**src/rtl/fifo_pkg.sv**
```systemverilog
// Shared types and constants for the synchronous FIFO read path.
package fifo_pkg;

  localparam int FIFO_DATA_WIDTH = 32;
  localparam int RD_BUF_DEPTH    = 2;

  typedef logic [FIFO_DATA_WIDTH-1:0] fifo_word_t;

  // Words held in the output buffer plus the one possibly on its way from the FIFO.
  function automatic logic [1:0] rd_occ(input logic [1:0] cnt, input logic inflight);
    return cnt + {1'b0, inflight};
  endfunction

endpackage

```
**src/rtl/fifo_rd_skid_buf.sv**
```systemverilog
// Two-entry circular output buffer for the FIFO read controller.
// A write strobe captures the word returned by the FIFO; a read strobe retires
// the head word. Flush empties the buffer and drops a same-edge write.
module fifo_rd_skid_buf
  import fifo_pkg::*;
#(
  parameter int DATA_WIDTH = FIFO_DATA_WIDTH
) (
  input  logic                  clk,
  input  logic                  rst_n,
  input  logic                  flush,
  input  logic                  wr_en,
  input  logic [DATA_WIDTH-1:0] wr_data,
  input  logic                  rd_en,
  output logic [1:0]            cnt,
  output logic [DATA_WIDTH-1:0] rd_data
);

  localparam int IDX_W = $clog2(RD_BUF_DEPTH);

  logic [DATA_WIDTH-1:0] mem_q [RD_BUF_DEPTH];
  logic [DATA_WIDTH-1:0] mem_d [RD_BUF_DEPTH];
  logic [IDX_W-1:0]      rd_idx_q, rd_idx_d;
  logic [IDX_W-1:0]      wr_idx_q, wr_idx_d;
  logic [1:0]            cnt_q, cnt_d;
  logic                  mem_we;

  assign mem_we = wr_en && !flush;

  // Next indices and fill count; flush wins over any capture or retire.
  always_comb begin
    rd_idx_d = rd_idx_q;
    wr_idx_d = wr_idx_q;
    cnt_d    = cnt_q;
    if (flush) begin
      rd_idx_d = '0;
      wr_idx_d = '0;
      cnt_d    = '0;
    end else begin
      if (wr_en) wr_idx_d = wr_idx_q + 1'b1;
      if (rd_en) rd_idx_d = rd_idx_q + 1'b1;
      cnt_d = cnt_q + {1'b0, wr_en} - {1'b0, rd_en};
    end
  end

  // Storage update; contents survive reset and flush.
  always_comb begin
    mem_d = mem_q;
    if (mem_we) mem_d[wr_idx_q] = wr_data;
  end

  // Control state register.
  always_ff @(posedge clk or negedge rst_n) begin
    if (!rst_n) begin
      rd_idx_q <= '0;
      wr_idx_q <= '0;
      cnt_q    <= '0;
    end else begin
      rd_idx_q <= rd_idx_d;
      wr_idx_q <= wr_idx_d;
      cnt_q    <= cnt_d;
    end
  end

  // Storage register, deliberately without reset.
  always_ff @(posedge clk) begin
    mem_q <= mem_d;
  end

  assign cnt     = cnt_q;
  assign rd_data = mem_q[rd_idx_q];

endmodule

```
**src/rtl/fifo_rd_ctrl.sv**
```systemverilog
// Read-side controller for the synchronous FIFO: issues pops, absorbs the
// FIFO's one-cycle read latency in a two-entry buffer and streams words out
// on valid/ready at up to one word per cycle.
// Optional statistics counters (words_out, stall_cyc) are built when
// FIFO_RD_STATS_EN is defined.
module fifo_rd_ctrl
  import fifo_pkg::*;
#(
  parameter int DATA_WIDTH = FIFO_DATA_WIDTH,
  parameter int CNT_WIDTH  = 16
) (
  input  logic                  clk,
  input  logic                  rst_n,
  input  logic                  fifo_empty,
  input  logic [DATA_WIDTH-1:0] fifo_data,
  output logic                  fifo_pop,
  input  logic                  flush,
  output logic                  m_valid,
  output logic [DATA_WIDTH-1:0] m_data,
  input  logic                  m_ready
`ifdef FIFO_RD_STATS_EN
  ,
  output logic [CNT_WIDTH-1:0]  words_out,
  output logic [CNT_WIDTH-1:0]  stall_cyc
`endif
);

  if (CNT_WIDTH < 1) begin : g_bad_cnt_width
    $error("fifo_rd_ctrl: CNT_WIDTH must be at least 1");
  end

  logic       inflight_q, inflight_d;
  logic [1:0] cnt;
  logic [1:0] occ;
  logic       xfer;

  assign occ     = rd_occ(cnt, inflight_q);
  assign m_valid = (cnt != 2'd0);
  assign xfer    = m_valid && m_ready;

  // Pop request: room for another word, or a slot freeing this very edge.
  // The m_ready term keeps the pipe at one word per cycle; rst_n holds pop
  // low while reset is asserted.
  always_comb begin
    fifo_pop = 1'b0;
    if (rst_n && !flush && !fifo_empty) begin
      fifo_pop = (occ < 2'd2) || (occ == 2'd2 && cnt != 2'd0 && m_ready);
    end
    inflight_d = fifo_pop;
  end

  // In-flight flag: a pop accepted this edge returns data next edge.
  always_ff @(posedge clk or negedge rst_n) begin
    if (!rst_n) inflight_q <= 1'b0;
    else        inflight_q <= inflight_d;
  end

  fifo_rd_skid_buf #(
    .DATA_WIDTH (DATA_WIDTH)
  ) u_skid_buf (
    .clk     (clk),
    .rst_n   (rst_n),
    .flush   (flush),
    .wr_en   (inflight_q),
    .wr_data (fifo_data),
    .rd_en   (xfer),
    .cnt     (cnt),
    .rd_data (m_data)
  );

`ifdef FIFO_RD_STATS_EN
  logic [CNT_WIDTH-1:0] words_q, words_d;
  logic [CNT_WIDTH-1:0] stall_q, stall_d;

  // Saturating counters of delivered words and backpressure cycles; flush
  // leaves them alone.
  always_comb begin
    words_d = words_q;
    stall_d = stall_q;
    if (xfer && words_q != {CNT_WIDTH{1'b1}})
      words_d = words_q + 1'b1;
    if (m_valid && !m_ready && stall_q != {CNT_WIDTH{1'b1}})
      stall_d = stall_q + 1'b1;
  end

  // Statistics registers, cleared only by reset.
  always_ff @(posedge clk or negedge rst_n) begin
    if (!rst_n) begin
      words_q <= '0;
      stall_q <= '0;
    end else begin
      words_q <= words_d;
      stall_q <= stall_d;
    end
  end

  assign words_out = words_q;
  assign stall_cyc = stall_q;
`endif

endmodule

```
**config.mk**
```make
export PLATFORM = ihp-sg13g2
export DESIGN_NAME = fifo_rd_ctrl
export DESIGN_NICKNAME = d
export VERILOG_FILES = /design/src/rtl/fifo_pkg.sv /design/src/rtl/fifo_rd_skid_buf.sv /design/src/rtl/fifo_rd_ctrl.sv
export SDC_FILE = /design/constraint.sdc
export NUM_CORES = 1
export LEC_CHECK = 0
export ABC_AREA = 1
export BUFFER_PORTS_ARGS = -buffer_cell sg13g2_buf_2
export CELL_PAD_IN_SITES_DETAIL_PLACEMENT = 0
export CELL_PAD_IN_SITES_GLOBAL_PLACEMENT = 2
export CORE_MARGIN = 25
export CORE_UTILIZATION = 28
export CTS_CLUSTER_DIAMETER = 100
export DETAILED_ROUTE_END_ITERATION = 10
export GPL_TIMING_DRIVEN = 0
export PLACE_DENSITY_LB_ADDON = 0.1
export SETUP_SLACK_MARGIN = 0.15
export SYNTH_ARGS = -nofsm -noshare
export SYNTH_HDL_FRONTEND = slang
export SYNTH_SLANG_ARGS = --single-unit
```
**constraint.sdc**
```tcl
create_clock -name clk -period 0.8 [get_ports clk]
set_input_delay 0.12 -clock clk [delete_from_list [all_inputs] [get_ports clk]]
set_output_delay 0.12 -clock clk [all_outputs]
set_load 0.02 [all_outputs]
```
==> flow_summary.ini, run 1 <==
[run_status]
outcome = finished with violations
violations = max-fanout violations, negative setup slack

[sta]
setup_violations = 101
fin_ws_ns = -0.3101
relSlewSlack_pct = 93.22
fanout_violations = 1
hold-worst-slack_ns = 0.01314
tightest_slew_ns = 0.1700
finalHoldViolCount = 0
fmaxAchievable_ghz = 0.9008
fin_crit_sh_pct = 138.8
period_minus_slack_ns = 1.110
rsz0062_at_grt = yes
slew_violations = 0
fin_skew_ns = 0.008446

[yosys]
netlist_area_um2 = 5724
synth_top_area_share_pct = 59.05
yosysWarnings = 1
ys_seq_area_share_pct = 59.05
ys_types = 19
avgSynthCellArea_um2 = 18.77
syn-instance-count = 305
synth_area_leaders = dfrbpq_1 (59%), o21ai_1 (10%), mux2_1 (10%)
synth_area_leader_cell = dfrbpq_1
ys_seq_elements = 69

[place]
io_buffers = 70
place_ws_ns = -0.5756
place_area_um2 = 7185
dp_hpwl_um = 9557
gp_congestion = 0.5045

[route]
ant_nets = 0
wl_per_cell_um = 24.46
drt-initial-drc-count = 83
dr_total_vias = 2537
viasPerCell = 4.689
drcViolationCount = 0
wirelength_um = 13240
firstDrtPassIters = 4

[grt]
grt_pass1_wl_um = 20120
grt_use_metal4_pct = 0
antenna_found_initial = 0
grtUsagemetal3_pct = 8.070
grt_max_degree = 17
grt_pass1_vias = 2843
grt_overflow = 0
grt_use_total_pct = 5.028
busiest_layer = Metal2
grt_util_metal2_pct = 12.52

[setup_path]
start_kind = flop
critPathTopFamily = buffers and inverters
cp_slowest_cell = mux2_2
path_cells = buf_8, buf_16, buf_16, mux2_2, buf_8
endpoint_kind = output pin
crit_buf_inv = 4
cp_slowest_stage_delay_ns = 0.19
worst_ep_required_time_ns = 0.68
crit_type = reg2out
cp_max_fo = 8
arrival_ns = 0.99

[finish]
antenna_cells = 0
fin_area_um2 = 10240
drive_gt1_share_pct = 40.67
area_delta_synth_final_pct = 78.89
final_nets = 565

[cts]
cts_tree = done
cts.sinks = 69
cts_buffers = 17
clkSlewWorstSetupHoldPaths_ns = 0.03
cts_buffer_depth = 2
cts-root-buf = buf_8
cts_max_level = 4
clk_latency_ns = 0.30

[power]
leakage_nw = 711.9
p_int_w = 0.009832
p_seq_share_pct = 46.4
p_per_area_nw_per_um2 = 1187
power_switching_w = 0.002324
combPwrFrac_pct = 17.5
p_total_w = 0.01216
swShare_pct = 19.12
ir_drop_v = 0.01976
clkPwrFrac_pct = 36.1

[die]
start_util_pct = 28.81
rows = 37
ios = 71
num_tap_cells = 0
die_area_um2 = 37240
die_w_um = 193.0
design.core.area_um2 = 19870
die_h_um = 193.0

[run]
drv_cap = 0

[min_path]
hp-class = in2reg
-- metal layers --
layer | wire [µm] | up-vias | share of wire [%]
Metal3 | 5880 | 10 | 44
Metal2 | 7289 | 1080 | 55
Metal1 | - | 1447 | -
Metal5 | 0 | - | 0
Metal4 | 65 | 0 | 0.49
-- registers in the layout, summed over array words and instances, names as in the netlist --
name,flops
u_skid_buf.cnt,2
inflight_q,1
u_skid_buf.rd_idx_q,1
u_skid_buf.mem_q,64
u_skid_buf.wr_idx_q,1
-- cell type report --
cell class / count / area, µm²
multi-input combinational: 182 / 2056
timing repair buffer: 141 / 2575
clock inverter: 11 / 59.88
inverter: 35 / 190.5
sequential: 69 / 3387
buffer: 18 / 729.4
clock buffer: 21 / 778.4
tie: 64 / 464.5
fill: 1102 / 9631
-- cells by family after synthesis --
group	synth area share (%)
other	0.1268
DFF	59.05
and+or+nand+nor	10.49
buffers and inverters	8.843
xor gates and xnor gates	0.2536
muxes	10.14
AOI/OAI and AO/OA	11.09
-- worst paths after layout --
path | depth (start not counted) | endpoint | from | slack (ns)
setup / recovery | 5 | m_data[5] | u_skid_buf.rd_idx_q | -0.31
hold / removal | 3 | u_skid_buf.mem_q[22] | fifo_data[22] | 0.01
setup reg to reg | 10 | u_skid_buf.cnt[0] | u_skid_buf.cnt[0] | -0.27
hold reg to reg | 2 | u_skid_buf.mem_q[62] | u_skid_buf.mem_q[62] | 0.28
max in group asynchronous | 1 | u_skid_buf.rd_idx_q | rst_n | 0.72
min in group asynchronous | 1 | inflight_q | rst_n | 0.06
-- power groups by stage --
stage	sequential [W]	combinational (W)	clock, W
2_1_floorplan	0.00558	0.000963	0
3_3_place_gp	0.00563	0.00144	0
3_5_place_dp	0.00564	0.00146	0
4_1_cts	0.00563	0.00206	0.00447
5_1_grt	0.00568	0.00231	0.00463
6_report	0.00564	0.00213	0.00439
-- tightest hold or removal path, delay by kind of cell --
family                 cells  cell delay, ns
AOI/OAI and AO/OA          1            0.05
buffers and inverters      2            0.10
-- synthesized netlist by cell type, drive strengths merged --
cell type  instances
nand2             71
dfrbpq            69
o21ai             66
inv               35
mux2              32
buf               18
a21oi              4
nor2b              2
nand2b             1
nand3              1
nand3b             1
nand4              1
nor2               1
or2                1
tiehi              1
xnor2              1
-- placed cells by master, fill, tap and decap left out --
cell type and instances:
mux2_2 22, buf_8 40, nor2_2 1, nand2_2 46, nand3b_1 1, dfrbpq_2 4
nand3_1 1, dlygate4sd3_1 9, mux2_1 10, a21oi_2 2, xnor2_1 1, o21ai_1 66
nand2b_2 1, nor2b_2 2, buf_1 29, a21oi_1 2, nand4_1 1, dfrbpq_1 65
buf_2 50, buf_4 1, inv_1 46, tiehi 64, nand2_1 25, buf_16 51
or2_1 1
-- timing repair --
action,in CTS,in global routing
setup buffers,38,7
cloned,0,0
gates resized for setup,150,28
pin swaps,15,9
hold buffers,1,8
hold endpoints to repair,2,11
endpoints found under the setup margin,103,103
-- per-stage QoR --
step	instances	utilization (%)	TNS, ns
floorplan	368	-	0
global placement	438	35.54	-2.502
detailed placement	455	36.16	-36.58
CTS	526	49.38	-22.72
global route	541	51.53	-27.08
finish	541	51.53	-22.06
Power figures use the tool's default switching activity.
==> run 2, diff against run 1 <==
PLACE_DENSITY_LB_ADDON = 0.05   (was 0.1)
==> run 2 against run 1 <==
Against the previous run: the flow still finishes with violations (max-fanout violations, negative setup slack); final cell count decreased by 0.18%; clock skew down 0.0056 ns; sequential power barely moved; non-clock buffer count fell by 1; fmax down 0.69%; clock power hardly changed; critical path depth is the same; largest power group unchanged; largest cell class unchanged.
==> flow_summary.ini, run 2 (same netlist as run 1, synthesis figures left out) <==
[min_path]
whs_endpoint = u_skid_buf.mem_q[7]
hold_depth = 3
hp-class = in2reg
hp-start = fifo_data[7]

[sta]
fmaxAchievable_ghz = 0.8946
slew_violations = 0
fin_ws_ns = -0.3178
period_minus_slack_ns = 1.118
fin_crit_sh_pct = 139.7
fin_skew_ns = 0.002821
fin_setup_tns_ns = -24.13
rsz0062_at_grt = yes
setup_violations = 101
tightest_slew_ns = 0.1699
finalHoldViolCount = 0
fanout_violations = 1
relSlewSlack_pct = 93.22

[place]
gp_congestion = 0.5079
dp_hpwl_um = 9628
dpl.cell_count = 455
io_buffers = 70

[route]
drcViolationCount = 0
dr_total_vias = 2572
firstDrtPassIters = 4
ant_nets = 0
viasPerCell = 4.763
wirelength_um = 13150
wl_per_cell_um = 24.36
drt-initial-drc-count = 86

[die]
num_tap_cells = 0
die_w_um = 193.0
design.core.area_um2 = 19870
rows = 37
die_area_um2 = 37240
start_util_pct = 28.81
die_h_um = 193.0
ios = 71

[grt]
grt_use_total_pct = 5.062
grt_pass1_vias = 2907
grt_pass1_wl_um = 20230
antenna_found_initial = 0
grt_max_degree = 17
grt_overflow = 0

[cts]
cts_tree = done
clk_latency_ns = 0.29
cts_buffer_depth = 2
cts.sinks = 69
cts_buffers = 17
clkSlewWorstSetupHoldPaths_ns = 0.03
cts_max_level = 4
cts-root-buf = buf_8

[power]
leakage_nw = 707.2
ir_drop_v = 0.009458
clkPwrFrac_pct = 35.9
p_per_area_nw_per_um2 = 1181
combPwrFrac_pct = 17.8
p_seq_share_pct = 46.4
p_int_w = 0.009843
power_switching_w = 0.002297
swShare_pct = 18.92

[finish]
finalNonFillerCells = 540
antenna_cells = 0
final_nets = 564
largest_reg_flops = 64
regMostFlops = u_skid_buf.mem_q
area_delta_synth_final_pct = 79.59
final_cell_mix = o21ai_1 (66), dfrbpq_1 (66), tiehi (64), buf_16 (52), buf_2 (48)
drive_gt1_share_pct = 41.67

[setup_path]
arrival_ns = 1.00
cp_max_fo = 8
start_kind = flop
crit_type = reg2out
worst_ep_required_time_ns = 0.68
rr_startpoint = inflight_q
reg2reg_to = u_skid_buf.cnt[0]
reg2reg_depth = 10
reg2reg_slack_ns = -0.28
endpoint_kind = output pin

[run_status]
violations = max-fanout violations, negative setup slack
outcome = finished with violations

[run]
drv_cap = 0
[run 2: area by class of cell]
class                      count  area (µm²)
tie                           64       464.5
sequential                    69        3386
clock buffer                  21       778.4
timing repair buffer         140        2638
clock inverter                11       59.88
multi-input combinational    182        2054
buffer                        18       707.6
fill                        1113        9591
inverter                      35       192.3
[run 2: power groups by stage]
| stage | Combinational, W | Sequential [W] | Clock (W) |
|---|---|---|---|
| 6_report | 0.00216 | 0.00563 | 0.00436 |
| 2_1_floorplan | 0.000963 | 0.00558 | 0 |
| 3_3_place_gp | 0.00145 | 0.00563 | 0 |
| 3_5_place_dp | 0.00146 | 0.00563 | 0 |
| 4_1_cts | 0.00212 | 0.00563 | 0.00444 |
| 5_1_grt | 0.00234 | 0.00567 | 0.00462 |
[run 2: how the worst max path moves through the flow]
stage                         from              endpoint  slack [ns]  cells past startpoint
6_report       u_skid_buf.rd_idx_q            m_data[27]       -0.32                      5
5_1_grt        u_skid_buf.rd_idx_q            m_data[12]       -0.39                      5
4_1_cts        u_skid_buf.rd_idx_q            m_data[27]       -0.36                      5
3_5_place_dp            inflight_q   u_skid_buf.mem_q[7]       -0.56                      8
3_3_place_gp            inflight_q  u_skid_buf.mem_q[56]       -0.06                      5
2_1_floorplan           inflight_q  u_skid_buf.mem_q[40]        0.04                      5
[run 2: per-layer routing]
metal / up-vias / GRT usage (%) / routed length, µm
Metal1: 1458 / - / -
Metal2: 1098 / 12.23 / 7189
Metal3: 16 / 8.418 / 5886
Metal4: 0 / 0 / 76
Metal5: - / 0 / 0
[run 2: stage by stage]
stage	power, W	hold slack, ns	setup WS, ns	area [µm²]	utilization (%)
floorplan	0.006546	0.1727	0.04485	6427	-
finish	0.01214	0.01061	-0.3178	10280	51.73
global route	0.01263	0.004300	-0.3868	10280	51.73
detailed placement	0.007093	0.2748	-0.5595	7185	36.16
CTS	0.01219	0.0006199	-0.3552	10010	50.38
global placement	0.007074	0.2748	-0.06095	7062	35.54
[run 2: what timing repair did]
item                                    CTS  global route
resized for setup                       163            22
setup buffers                            41            11
endpoints found under the setup margin  103           103
hold endpoints to repair                  2             0
pin swaps                                15            12
hold buffers                              1             0
[run 2: worst max-delay path, cell delays in order (launching register included)]
cell,delay (ns)
dfrbpq_1,0.18
buf_8,0.09
buf_16,0.08
buf_16,0.07
mux2_2,0.19
buf_8,0.09
